File: src/rtl/rw_reg_bank_pkg.sv
// rw_reg_bank_pkg: shared types and mode-bit positions for the register bank
package rw_reg_bank_pkg;
  typedef enum logic [1:0] {ACC_RW, ACC_RO, ACC_W1C, ACC_RC} acc_type_e;
  typedef enum logic [1:0] {ST_LOCKED, ST_KEY0_OK, ST_UNLOCKED} unlock_st_e;
  localparam int M_TEST  = 0;
  localparam int M_CFG   = 1;
  localparam int M_SPI   = 2;
  localparam int M_EFUSE = 3;
endpackage

File: src/rtl/rw_reg_unlock_fsm.sv
// rw_reg_unlock_fsm: two-key unlock sequencer with per-state timeout
module rw_reg_unlock_fsm
  import rw_reg_bank_pkg::*;
#(
  parameter int DW = 8,
  parameter logic [DW-1:0] KEY0 = 8'hA5,
  parameter logic [DW-1:0] KEY1 = 8'h5A,
  parameter int UNLOCK_WIN = 16
) (
  input  logic          clk,
  input  logic          rst,
  input  logic          key_wr,
  input  logic [DW-1:0] key_data,
  input  logic          prot_wr_done,
  output logic          unlocked
);
  localparam int CW = $clog2(UNLOCK_WIN + 1);
  unlock_st_e state, nxt;
  logic [CW-1:0] cnt;
  logic expired;
  assign expired = cnt == '0;
  always_comb begin
    nxt = state;
    case (state)
      ST_LOCKED:   nxt = key_wr && key_data == KEY0 ? ST_KEY0_OK : ST_LOCKED;
      ST_KEY0_OK:  nxt = key_wr ? (key_data == KEY1 ? ST_UNLOCKED : ST_LOCKED) : expired ? ST_LOCKED : ST_KEY0_OK;
      ST_UNLOCKED: nxt = key_wr || prot_wr_done || expired ? ST_LOCKED : ST_UNLOCKED;
      default:     nxt = ST_LOCKED;
    endcase
  end
  // counter reloads on every state change so each state gets a full window
  always_ff @(posedge clk or posedge rst) begin
    if (rst) begin
      state    <= ST_LOCKED;
      cnt      <= '0;
      unlocked <= 1'b0;
    end else begin
      state    <= nxt;
      unlocked <= nxt == ST_UNLOCKED;
      cnt      <= nxt != state ? (nxt == ST_LOCKED ? '0 : CW'(UNLOCK_WIN - 1)) : (expired ? cnt : cnt - 1'b1);
    end
  end
endmodule

File: src/rtl/rw_reg_bank.sv
// rw_reg_bank: parametrised register bank with access types, mode permissions,
// per-register CRC store and key-protected registers
module rw_reg_bank
  import rw_reg_bank_pkg::*;
#(
  parameter int DW = 8,
  parameter int AW = 8,
  parameter int CRC_W = 8,
  parameter int REG_NUM = 4,
  parameter logic [AW-1:0] BASE_ADDR = '0,
  parameter logic [REG_NUM*DW-1:0] DEFAULT_VAL = '0,
  parameter logic [REG_NUM*2-1:0] ACC_TYPE = '0,
  parameter logic [REG_NUM-1:0] PROT_MASK = '0,
  parameter logic [REG_NUM*4-1:0] WR_MODE_MASK = '1,
  parameter logic [REG_NUM*3-1:0] RD_MODE_MASK = '1,
  parameter logic [AW-1:0] UNLOCK_ADDR = 8'hFF,
  parameter logic [DW-1:0] KEY0 = 8'hA5,
  parameter logic [DW-1:0] KEY1 = 8'h5A,
  parameter int UNLOCK_WIN = 16
) (
  input  logic                  i_clk,
  input  logic                  i_rst,
  input  logic                  i_wen,
  input  logic                  i_ren,
  input  logic                  i_test_st_reg_en,
  input  logic                  i_cfg_st_reg_en,
  input  logic                  i_spi_ctrl_reg_en,
  input  logic                  i_efuse_ctrl_reg_en,
  input  logic [AW-1:0]         i_addr,
  input  logic [DW-1:0]         i_wdata,
  input  logic [CRC_W-1:0]      i_crc_data,
  input  logic [REG_NUM*DW-1:0] i_hw_set,
  input  logic [REG_NUM*DW-1:0] i_hw_val,
  output logic [DW-1:0]         o_rdata,
  output logic [CRC_W-1:0]      o_rcrc,
  output logic                  o_rvld,
  output logic [REG_NUM*DW-1:0] o_reg_data,
  output logic                  o_unlocked,
  output logic                  o_err
);
  localparam int IW = REG_NUM > 1 ? $clog2(REG_NUM) : 1;
  logic [REG_NUM*CRC_W-1:0] crc_all;
  logic [AW-1:0] off;
  logic [IW-1:0] idx;
  logic [3:0] en;
  acc_type_e acc;
  logic hit, ua, wr_only, rd_only, wr_try, rd_try, wr_mode_ok, rd_mode_ok;
  logic is_ro, prot, wr_acc, rd_acc, rd_ua, key_wr, err_n, unlocked;
  logic unused_ok;
  assign off        = i_addr - BASE_ADDR;
  assign hit        = off < AW'(REG_NUM);
  assign idx        = off[IW-1:0];
  assign ua         = i_addr == UNLOCK_ADDR;
  assign en[M_TEST]  = i_test_st_reg_en;
  assign en[M_CFG]   = i_cfg_st_reg_en;
  assign en[M_SPI]   = i_spi_ctrl_reg_en;
  assign en[M_EFUSE] = i_efuse_ctrl_reg_en;
  assign acc        = acc_type_e'(ACC_TYPE[idx*2 +: 2]);
  assign prot       = PROT_MASK[idx];
  assign wr_mode_ok = |(en & WR_MODE_MASK[idx*4 +: 4]);
  // read mask has no efuse bit, so it lines up with the low three enables
  assign rd_mode_ok = |(en[2:0] & RD_MODE_MASK[idx*3 +: 3]);
  assign is_ro      = acc == ACC_RO;
  assign wr_only    = i_wen & ~i_ren;
  assign rd_only    = i_ren & ~i_wen;
  assign wr_try     = wr_only & hit;
  assign rd_try     = rd_only & hit;
  assign wr_acc     = wr_try & wr_mode_ok & ~is_ro & (~prot | unlocked);
  assign rd_acc     = rd_try & rd_mode_ok;
  assign rd_ua      = rd_only & ua;
  assign key_wr     = wr_only & ua & |en;
  assign err_n      = (i_wen & i_ren) | ((i_wen | i_ren) & ~hit & ~ua) | (wr_try & ~wr_mode_ok)
                    | (rd_try & ~rd_mode_ok) | (wr_try & is_ro) | (wr_try & prot & ~unlocked)
                    | (wr_only & ua & ~|en);
  assign unused_ok  = ^{i_hw_set, i_hw_val};
  assign o_unlocked = unlocked;
  for (genvar k = 0; k < REG_NUM; k++) begin : g_reg
    localparam acc_type_e A = acc_type_e'(ACC_TYPE[k*2 +: 2]);
    logic [DW-1:0] q, set;
    logic [CRC_W-1:0] c;
    logic wsel, rsel;
    assign set  = i_hw_set[k*DW +: DW];
    assign wsel = wr_acc && idx == IW'(k);
    assign rsel = rd_acc && idx == IW'(k);
    assign o_reg_data[k*DW +: DW]  = q;
    assign crc_all[k*CRC_W +: CRC_W] = c;
    always_ff @(posedge i_clk or posedge i_rst) begin
      if (i_rst) begin
        q <= DEFAULT_VAL[k*DW +: DW];
        c <= '0;
      end else begin
        if (A == ACC_RO) q <= i_hw_val[k*DW +: DW];
        else if (wsel) q <= A == ACC_W1C ? (q & ~i_wdata) | set : i_wdata;
        else if (rsel && A == ACC_RC) q <= set;
        else if (A == ACC_W1C || A == ACC_RC) q <= q | set;
        if (wsel) c <= i_crc_data;
      end
    end
  end
  always_ff @(posedge i_clk or posedge i_rst) begin
    if (i_rst) begin
      o_rvld  <= 1'b0;
      o_rdata <= '0;
      o_rcrc  <= '0;
      o_err   <= 1'b0;
    end else begin
      o_rvld  <= rd_acc | rd_ua;
      o_rdata <= rd_acc ? o_reg_data[idx*DW +: DW] : rd_ua ? DW'(unlocked) : '0;
      o_rcrc  <= rd_acc ? crc_all[idx*CRC_W +: CRC_W] : '0;
      o_err   <= err_n;
    end
  end
  rw_reg_unlock_fsm #(
    .DW(DW), .KEY0(KEY0), .KEY1(KEY1), .UNLOCK_WIN(UNLOCK_WIN)
  ) u_fsm (
    .clk(i_clk),
    .rst(i_rst),
    .key_wr(key_wr),
    .key_data(i_wdata),
    .prot_wr_done(wr_acc & prot),
    .unlocked(unlocked)
  );
endmodule

File: config.mk
export PLATFORM = ihp-sg13g2
export DESIGN_NAME = rw_reg_bank
export DESIGN_NICKNAME = d
export VERILOG_FILES = /design/src/rtl/rw_reg_bank_pkg.sv /design/src/rtl/rw_reg_unlock_fsm.sv /design/src/rtl/rw_reg_bank.sv
export SDC_FILE = /design/constraint.sdc
export NUM_CORES = 1
export LEC_CHECK = 0
export BUFFER_PORTS_ARGS = -buffer_cell sg13g2_buf_4
export CAP_MARGIN = 0
export CORE_MARGIN = 20
export CORE_UTILIZATION = 55
export CTS_CLUSTER_DIAMETER = 30
export DETAILED_ROUTE_END_ITERATION = 16
export PLACE_DENSITY = 0.88
export SYNTH_ARGS = -nofsm -noshare
export SYNTH_HDL_FRONTEND = slang
export SYNTH_SLANG_ARGS = --single-unit
export TNS_END_PERCENT = 5
File: constraint.sdc
create_clock -name i_clk -period 8.2 [get_ports i_clk]
set_clock_uncertainty 0.1 [all_clocks]
set_input_delay 2.46 -clock i_clk [delete_from_list [all_inputs] [get_ports i_clk]]
set_output_delay 2.46 -clock i_clk [all_outputs]
set_load 0.03 [all_outputs]
==> results of run 1 <==
-- where the power goes --
group | total [mW] | switching (mW) | internal, mW
Clock | 0.255 | 0.106 | 0.150
Combinational | 0.0691 | 0.0316 | 0.0374
Sequential | 0.615 | 0.00731 | 0.608
-- worst paths after layout --
kind	end	slack (ns)	depth (start not counted)
setup reg to reg	u_fsm.cnt[1]	7.01	5
hold / removal	u_fsm.cnt[4]	0.20	2
hold reg to reg	u_fsm.cnt[4]	0.20	2
min in group asynchronous	g_reg[1].c[0]	2.32	2
max in group asynchronous	o_rdata[0]	4.70	6
setup / recovery	g_reg[3].c[6]	4.29	7
-- metal layers --
metal   vias to the layer above  global-route usage, %
Metal1                     1278                      -
Metal2                     1233                   20.9
Metal3                       46                   11.8
Metal4                        0                      0
Metal5                        -                      0
-- registers in the layout, indices dropped and copies added, names as in the netlist --
register / cells
g.c: 32
o_err: 1
o_rdata: 8
u_fsm.cnt: 5
u_fsm.state: 2
o_rcrc: 8
o_rvld: 1
g.q: 32
-- through the flow --
| stage | power [mW] | hold WS, ns | std cells |
|---|---|---|---|
| final | 0.939 | 0.205 | 384 |
| after global routing | 0.962 | 0.209 | 384 |
| after CTS | 0.942 | 0.201 | 384 |
| after detailed placement | 0.689 | 0.191 | 360 |
| after global placement | 0.687 | 0.184 | 360 |
| after floorplan | 0.664 | 0.170 | 261 |
-- cell type report --
type | instances | area [um^2] | share of cell area, %
inverters | 5 | 27.2 | 0.310
multi-input cells | 156 | 2570 | 29.2
flip-flops and latches | 89 | 4360 | 49.7
repair buffers | 110 | 1390 | 15.9
clock buffers | 17 | 392 | 4.46
clock inverters | 7 | 38.1 | 0.434
-- worst min-delay path: cells and delay by family (launching register included) --
kind               cells  cell delay, ns
and+or+nand+nor        1            0.03
DFF                    1            0.19
AOI/OAI and AO/OA      1            0.05
-- cells in the final DEF (no fill, tap or decap) --
master / Yosys / final
a22oi_1: 1 / 1
nand2_1: 1 / 1
nor2_1: 4 / 4
dfrbpq_1: 89 / 89
nand2b_1: 6 / 6
o21ai_1: 11 / 11
and3_1: 1 / 1
nand2_2: 1 / 1
mux2_2: 15 / 15
and2_1: 1 / 1
a21oi_1: 3 / 3
nor3_1: 4 / 4
xnor2_1: 1 / 1
mux4_1: 16 / 16
nand4_1: 4 / 4
or3_1: 2 / 2
a21o_1: 2 / 2
buf_4: 2 / 83
nor4_1: 4 / 4
buf_8: 5 / 16
nor2b_1: 20 / 20
nor4_2: 1 / 1
buf_1: 4 / 28
or2_1: 4 / 4
nor3_2: 4 / 4
inv_1: 5 / 12
or3_2: 1 / 1
mux2_1: 49 / 49
-- cells by family after synthesis --
group	Yosys count
flops	89
compound gates	17
buf+inv	16
mux	80
xor+xnor	1
simple gates	58
==> impl_metrics.yaml, run 1 <==
run_status:
  status: "finished, violations left"
  failed_checks: "max-fanout violations"
logic_synthesis:
  muxShareOfSynthArea_pct: 25.2
  synthTopCellsByCount: "dfrbpq_1 (89), mux2_1 (49), nor2b_1 (20), mux4_1 (16), mux2_2 (15)"
  avgSynthCellArea_um2: 27.3
  ys_warn_count: 1
  syn_nets: 357
  yosys.area.top_type: "dfrbpq_1"
  synth_xor_area_share_pct: 0.204
  syn-cell-area_um2: 7130
  synth_seq_area_share_pct: 61.1
  synth_comb_area_leader: "multiplexers"
  ys_ff_latch: 89
  synth_top_area_share_pct: 61.1
  synth-simple-area-share_pct: 8.30
  synth_compound_area_share_pct: 2.29
  synthCells: 261
  synth_top_cells_by_area: "dfrbpq_1 (61%), mux2_1 (12%), mux4_1 (8.5%), mux2_2 (4.2%), nor2b_1 (2.5%)"
  synth_most_common_cell: "dfrbpq_1"
  yosys.cell_types.count: 28
  synth_flop_cell: "dfrbpq_1"
finish:
  areaGrowthSynthToFinish_pct: 23.1
  final_cell_area_um2: 8780
  n_antenna_cell: 0
  num-fill-cells: 507
  fin_nets: 475
  drive_gt1_share_pct: 31.5
  finish.utilization_pct: 70.7
sta:
  grt_setup_unrepaired: "false"
  finalCritPeriodShare_pct: 47.7
  final_max_slew_viol_count: 0
  setup_ws_ns: 4.29
  tightest_slew_ns: 0.479
  drv_fanout: 1
  setup_tns_ns: 0
  fmax_mhz: 256
  hold_viol: 0
  min_period_ns: 3.91
  setup_viol: 0
  relSlewSlack_pct: 80.9
power_and_ir_drop:
  ir_drop_uv: 1130
  power_density_nw_per_um2: 107
  p_leak_nw: 301
die:
  nWellTaps: 0
  core-area_um2: 12400
  die_h_um: 154
  design.die.area_um2: 23700
  start_util_pct: 57.4
  pin_count: 147
  die_w_um: 154
  rows: 29
drt:
  dr_total_vias: 2557
  wl_per_cell_um: 34.9
  drt-initial-drc-count: 131
  wl_metal3_um: 5660
  drt_pass1_iterations: 4
  antenna_left: 0
  wl_um: 13400
  post-route-drc-count: 0
  metal4_length_um: 232
  dr.max_layer_used: "Metal4"
  drt-metal2-wl_um: 7490
  via_per_inst: 6.66
global_route:
  grt_max_degree: 17
  grt_overflow: 0
  grt_use_total_pct: 7.91
  grt_pass1_vias: 2783
  antenna_found_initial: 0
  grt_pass1_wl_um: 20600
setup_path:
  path_cells: "buf_4 > buf_1 > inv_1 > nor3_2 > buf_1 > buf_1 > mux2_1"
  criticalPathCategory: "in2reg"
  path_buf_inv: 5
  crit_top_cell: "buf_1"
  cp.required_ns: 8.32
  critPathTopFamily: "buffers and inverters"
  crit_start: "i_addr[1]"
  max_stage_delay_ns: 0.32
  crit_fanout: 8
  crit_path_end_kind: "flop"
  r2r-start: "u_fsm.state[1]"
  cp_slowest_cell: "buf_1"
  crit_arrival_ns: 4.02
  start_kind: "input pin"
placement:
  dpl_cell_area_um2: 8350
  portBuffers: 82
  dp_hpwl_um: 10400
  gp_congestion: 0.544
  place_ws_ns: 3.94
clock_tree:
  clk_path_buf_depth: 2
  tritoncts: "done"
  cts_setup_buffers: 0
  clk_pin_slew_ns: 0.03
  cts_made_buffers: 17
  root_buffer: "buf_4"
  cts_resized: 0
  clk_latency_ns: 0.33
  clock_sinks: 89
  hold_buffers: 0
  cts_max_level: 4
hold_path:
  min_from: "u_fsm.cnt[4]"
  hp-class: "reg2reg"
run:
  timing.max_cap.violations: 0
Note: power is estimated with default switching activity, not from simulation.
==> inputs of run 2 (changes only) <==
--- a/config.mk
+++ b/config.mk
@@ -5,13 +5,14 @@
 export SDC_FILE = /design/constraint.sdc
 export NUM_CORES = 1
 export LEC_CHECK = 0
+export ABC_AREA = 1
 export BUFFER_PORTS_ARGS = -buffer_cell sg13g2_buf_4
 export CAP_MARGIN = 0
 export CORE_MARGIN = 20
-export CORE_UTILIZATION = 55
+export CORE_UTILIZATION = 50
 export CTS_CLUSTER_DIAMETER = 30
 export DETAILED_ROUTE_END_ITERATION = 16
-export PLACE_DENSITY = 0.88
+export PLACE_DENSITY = 0.81
 export SYNTH_ARGS = -nofsm -noshare
 export SYNTH_HDL_FRONTEND = slang
 export SYNTH_SLANG_ARGS = --single-unit
==> constraint.sdc (replaced) <==
create_clock -name i_clk -period 3.6 [get_ports i_clk]
set_clock_uncertainty 0.1 [all_clocks]
set_input_delay 1.08 -clock i_clk [delete_from_list [all_inputs] [get_ports i_clk]]
set_output_delay 1.08 -clock i_clk [all_outputs]
set_load 0.03 [all_outputs]
==> run 2 against run 1 <==
The run still ends with max-fanout violations unresolved. Utilization fell by 5.6 points. Die area rose by 5.6%. Critical path depth rose by 1. Global-route usage rose by 0.080 points.
==> impl_metrics.yaml, run 2 <==
setup_path:
  criticalPathCategory: "in2reg"
  crit_path_end_kind: "flop"
  crit_arrival_ns: 2.22
  ff2ff_path_depth: 8
  r2r-start: "u_fsm.cnt[0]"
  r2r_end: "u_fsm.cnt[0]"
  path_cells: "buf_4 > nor2_1 > nand3_1 > nor2_2 > nand2_2 > buf_1 > buf_1 > o21ai_1"
  crit_top_cell: "buf_1"
  start_kind: "input pin"
  cp.required_ns: 3.70
  max_stage_delay_ns: 0.19
  crit_fanout: 8
  crit_start: "i_addr[3]"
  regToRegSetupSlack_ns: 2.39
  cp_slowest_cell: "nand3_1"
  critPathCapture: "g_reg[3].c[4]"
logic_synthesis:
  synth_xor_area_share_pct: 0.208
  synthCells: 395
  synth-simple-area-share_pct: 15.0
  synth_most_common_cell: "nand2_1"
  synth_top_area_share_pct: 62.5
  avgSynthCellArea_um2: 17.7
  synthTopCellsByCount: "nand2_1 (90), dfrbpq_1 (89), o21ai_1 (69), a22oi_1 (34), inv_1 (29)"
  ys_warn_count: 1
  synth_compound_area_share_pct: 16.9
  ys_ff_latch: 89
  synth_top_cells_by_area: "dfrbpq_1 (62%), nand2_1 (9.4%), o21ai_1 (9.0%), a22oi_1 (5.3%), buf_4 (2.5%)"
  synth_comb_area_leader: "compound AO/OA/AOI/OAI gates"
  synth_seq_area_share_pct: 62.5
  muxShareOfSynthArea_pct: 0
  syn_nets: 491
  syn-cell-area_um2: 6980
  yosys.cell_types.count: 20
  yosys.area.top_type: "dfrbpq_1"
  synth_flop_cell: "dfrbpq_1"
power_and_ir_drop:
  ir_drop_uv: 3800
  power_density_nw_per_um2: 245
  total_power_mw: 2.13
  p_leak_nw: 351
clock_tree:
  clk_pin_slew_ns: 0.03
  cts_made_buffers: 17
  hold_buffers: 0
  cts_setup_buffers: 0
  root_buffer: "buf_4"
  clock_sinks: 89
  clk_path_buf_depth: 2
  clk_latency_ns: 0.33
  cts_resized: 0
  cts_max_level: 4
  tritoncts: "done"
sta:
  grt_setup_unrepaired: "false"
  fmax_mhz: 471
  finalCritPeriodShare_pct: 59.0
  whs_ns: 0.189
  final_max_slew_viol_count: 0
  setup_tns_ns: 0
  setup_viol: 0
  relSlewSlack_pct: 90.5
  setup_ws_ns: 1.48
  hold_viol: 0
  min_period_ns: 2.12
  tightest_slew_ns: 0.238
  drv_fanout: 1
global_route:
  grt_overflow: 0
  antenna_found_initial: 0
  grt_pass1_vias: 3301
  grt_max_degree: 17
  grt_pass1_wl_um: 22100
  grt_use_total_pct: 7.99
finish:
  areaGrowthSynthToFinish_pct: 24.3
  drive_gt1_share_pct: 20.4
  num-fill-cells: 639
  top_regs: "g.c (32), g.q (32)"
  fin_nets: 615
  most-common-layout-cells: "nand2_1 (90), dfrbpq_1 (89), buf_4 (83)"
  n_antenna_cell: 0
  final_common_cell: "nand2_1"
drt:
  wl_metal3_um: 5970
  wl_per_cell_um: 27.6
  post-route-drc-count: 0
  via_per_inst: 6.13
  wl_um: 14400
  drt_pass1_iterations: 4
  drt-metal2-wl_um: 7990
  dr.max_layer_used: "Metal4"
  metal4_length_um: 476
  dr_total_vias: 3210
  antenna_left: 0
  drt-initial-drc-count: 184
placement:
  dp_hpwl_um: 11600
  place_ws_ns: 1.15
  gp_congestion: 0.536
  portBuffers: 82
die:
  nWellTaps: 0
  pin_count: 147
  die_h_um: 158
  core-area_um2: 13300
  start_util_pct: 52.3
  die_w_um: 158
  design.die.area_um2: 25000
  rows: 30
run_status:
  failed_checks: "max-fanout violations"
  status: "finished, violations left"
hold_path:
  hp-class: "reg2reg"
run:
  timing.max_cap.violations: 0
run 2: changes by cell type after synthesis, sizes merged, moves of 13 or more:
cell	delta
mux4	-16
nand2	+92
o21ai	+58
mux2	-64
a21oi	+13
nor2	+20
a22oi	+33
inv	+25
nor2b	-15
run 2: layer usage:
| layer | global-route usage, % | vias to the layer above |
|---|---|---|
| Metal1 | - | 1662 |
| Metal2 | 21.0 | 1472 |
| Metal3 | 11.9 | 76 |
| Metal4 | 0.130 | 0 |
| Metal5 | 0 | - |
run 2: cell families (layout without fill, tap and decap cells):
group                     Yosys count  count (layout)
buffers and inverters              47             176
xor gates and xnor gates            1               1
AOI/OAI and AO/OA                 122             122
and+or+nand+nor                   136             136
DFF                                89              89
run 2: how the worst min path moves through the flow:
stage                  startpoint             to  slack [ns]  cells after the start
floorplan           g_reg[1].c[0]  g_reg[1].c[0]        0.17                      2
global placement    g_reg[1].c[0]  g_reg[1].c[0]        0.18                      2
detailed placement  g_reg[1].c[7]  g_reg[1].c[7]        0.18                      2
CTS                 g_reg[0].c[5]  g_reg[0].c[5]        0.19                      2
global route        g_reg[0].c[1]  g_reg[0].c[1]        0.20                      2
finish              g_reg[3].c[5]  g_reg[3].c[5]        0.19                      2
run 2: metrics by stage:
stage	cell area [um^2]	util, %	cells
after floorplan	6980	-	395
after CTS	8680	65.1	524
after global placement	8250	61.8	500
final	8680	65.1	524
after global routing	8680	65.1	524
after detailed placement	8250	61.8	500
run 2: critical path: cells and delay by family:
family | cells | cell delay [ns]
AND/OR/NAND/NOR | 4 | 0.60
buffers and inverters | 3 | 0.42
AO/OA/AOI/OAI | 1 | 0.12
run 2: layout make-up:
class | instances | area, um^2 | area share, %
Clock buffer | 17 | 392 | 4.52
Sequential cell | 89 | 4360 | 50.3
Clock inverter | 7 | 38.1 | 0.439
Timing Repair Buffer | 122 | 1480 | 17.1
Inverter | 30 | 165 | 1.90
Multi-Input combinational cell | 259 | 2240 | 25.8
run 2: power by group:
group | total [mW] | internal, mW | switching (mW)
Sequential | 1.40 | 1.38 | 0.0164
Combinational | 0.148 | 0.0606 | 0.0869
Clock | 0.581 | 0.341 | 0.240
Total | 2.13 | 1.79 | 0.343
==> inputs of run 3 (changes only) <==
--- a/config.mk
+++ b/config.mk
@@ -9,10 +9,10 @@
 export BUFFER_PORTS_ARGS = -buffer_cell sg13g2_buf_4
 export CAP_MARGIN = 0
 export CORE_MARGIN = 20
-export CORE_UTILIZATION = 50
+export CORE_UTILIZATION = 46
 export CTS_CLUSTER_DIAMETER = 30
 export DETAILED_ROUTE_END_ITERATION = 16
-export PLACE_DENSITY = 0.81
+export PLACE_DENSITY = 0.78
 export SYNTH_ARGS = -nofsm -noshare
 export SYNTH_HDL_FRONTEND = slang
 export SYNTH_SLANG_ARGS = --single-unit
==> constraint.sdc (replaced) <==
create_clock -name i_clk -period 1.7 [get_ports i_clk]
set_clock_uncertainty 0.1 [all_clocks]
set_input_delay 0.51 -clock i_clk [delete_from_list [all_inputs] [get_ports i_clk]]
set_output_delay 0.51 -clock i_clk [all_outputs]
set_load 0.03 [all_outputs]
==> run 3 against run 2 <==
The flow still finishes with violations (max-fanout violations). Die area increased by 6.5%. Clock power up 120%. Critical path depth stayed put. Final cell count grew 0.95%. Worst hold slack gained 0.0043 ns. Critical path type unchanged. Critical endpoint is now g_reg[0].c[1]. Largest cell class unchanged.
==> impl_metrics.yaml, run 3 (same netlist as run 2, synthesis figures left out) <==
run_status:
  status: "finished, violations left"
  failed_checks: "max-fanout violations"
setup_path:
  r2r-start: "u_fsm.cnt[0]"
  crit_fanout: 8
  regToRegSetupSlack_ns: 0.56
  path_cells: "buf_4 > inv_2 > nor2_1 > nand2_1 > nor2_2 > nand2_2 > buf_2 > o21ai_1"
  criticalPathCategory: "in2reg"
  crit_arrival_ns: 1.43
  path_buf_inv: 3
  critPathTopFamily: "simple AND/OR/NAND/NOR gates"
  max_stage_delay_ns: 0.19
  crit_start: "i_wen"
  cp_slowest_cell: "nand2_2"
  start_kind: "input pin"
  crit_path_end_kind: "flop"
  cp.required_ns: 1.80
clock_tree:
  cts_max_level: 4
  clock_sinks: 89
  cts_resized: 0
  tritoncts: "done"
  cts_made_buffers: 17
  cts_setup_buffers: 0
  root_buffer: "buf_4"
  hold_buffers: 0
  clk_pin_slew_ns: 0.03
  clk_latency_ns: 0.34
  clk_path_buf_depth: 2
drt:
  via_per_inst: 6.13
  wl_per_cell_um: 28.0
  wl_metal3_um: 6220
  post-route-drc-count: 0
  wl_um: 14800
  drt-initial-drc-count: 194
  drt-metal2-wl_um: 7950
  antenna_left: 0
  drt_pass1_iterations: 4
  dr_total_vias: 3244
  metal4_length_um: 637
finish:
  fin_nets: 620
  areaGrowthSynthToFinish_pct: 25.9
  most-common-layout-cells: "nand2_1 (90), buf_4 (90), dfrbpq_1 (89)"
  num-fill-cells: 746
  n_antenna_cell: 0
  final_cells: 529
  final_cell_area_um2: 8790
  top_regs: "g.c (32), g.q (32)"
  finish.utilization_pct: 61.0
  drive_gt1_share_pct: 24.0
placement:
  place_inst: 505
  gp_congestion: 0.534
  dpl_cell_area_um2: 8360
  dp_hpwl_um: 11400
  portBuffers: 82
global_route:
  grt_use_total_pct: 7.76
  grt_overflow: 0
  grt_pass1_vias: 3271
  antenna_found_initial: 0
  grt_pass1_wl_um: 22800
  grt_max_degree: 17
power_and_ir_drop:
  power_density_nw_per_um2: 515
  p_leak_nw: 408
  ir_drop_uv: 6540
run:
  timing.max_cap.violations: 0
sta:
  drv_fanout: 1
  finalCritPeriodShare_pct: 78.2
  tightest_slew_ns: 0.248
  fmax_mhz: 752
  final_max_slew_viol_count: 0
  setup_viol: 0
  hold_viol: 0
  whs_ns: 0.194
  min_period_ns: 1.33
  grt_setup_unrepaired: "false"
  setup_tns_ns: 0
  relSlewSlack_pct: 90.1
die:
  die_w_um: 163
  nWellTaps: 0
  start_util_pct: 48.5
  design.die.area_um2: 26600
  die_h_um: 163
  core-area_um2: 14400
  rows: 31
  pin_count: 147
hold_path:
  min_from: "g_reg[3].c[6]"
  hp-class: "reg2reg"
==> run 3: area by class of cell <==
class	instances	area (um^2)	share of cell area [%]
Clock buffer	17	392	4.46
Clock inverter	7	38.1	0.434
Inverter	30	167	1.90
Multi-Input combinational cell	259	2240	25.5
Sequential cell	89	4360	49.6
Timing Repair Buffer	127	1590	18.1
==> run 3: worst paths after layout <==
kind | to | depth (start not counted)
setup / recovery | g_reg[0].c[1] | 8
hold / removal | g_reg[3].c[6] | 2
setup reg to reg | u_fsm.cnt[1] | 8
hold reg to reg | g_reg[3].c[6] | 2
max in group asynchronous | g_reg[1].c[0] | 4
min in group asynchronous | g_reg[0].q[5] | 2
==> run 3: worst reg2reg max path, stage delays in order, from the launching register on <==
cell	delay, ns
dfrbpq_1	0.21
nor2_1	0.08
nand2b_1	0.10
nor2_1	0.12
nand2_1	0.09
nand2_1	0.08
nand2_1	0.13
nand3_1	0.07
nand2_1	0.05
==> run 3: report_power, final <==
group / internal, mW / total (mW) / switching (mW)
combinational: 0.131 / 0.312 / 0.181
sequential: 2.93 / 2.97 / 0.0346
clock: 0.723 / 1.25 / 0.525
total: 3.78 / 4.53 / 0.741
==> run 3: metrics by stage <==
stage               setup WS (ns)  power, mW
global placement            0.110       3.29
CTS                         0.352       4.54
finish                      0.371       4.53
floorplan                   0.106       3.17
detailed placement         0.0692       3.31
global route                0.303       4.65
==> run 3: per-layer routing <==
layer / up-vias / track usage, % / share of wire [%]
Metal4: 4 / 0.155 / 4.3
Metal3: 114 / 11.5 / 42
Metal5: - / 0 / 0.020
Metal2: 1460 / 20.5 / 54
Metal1: 1666 / - / -
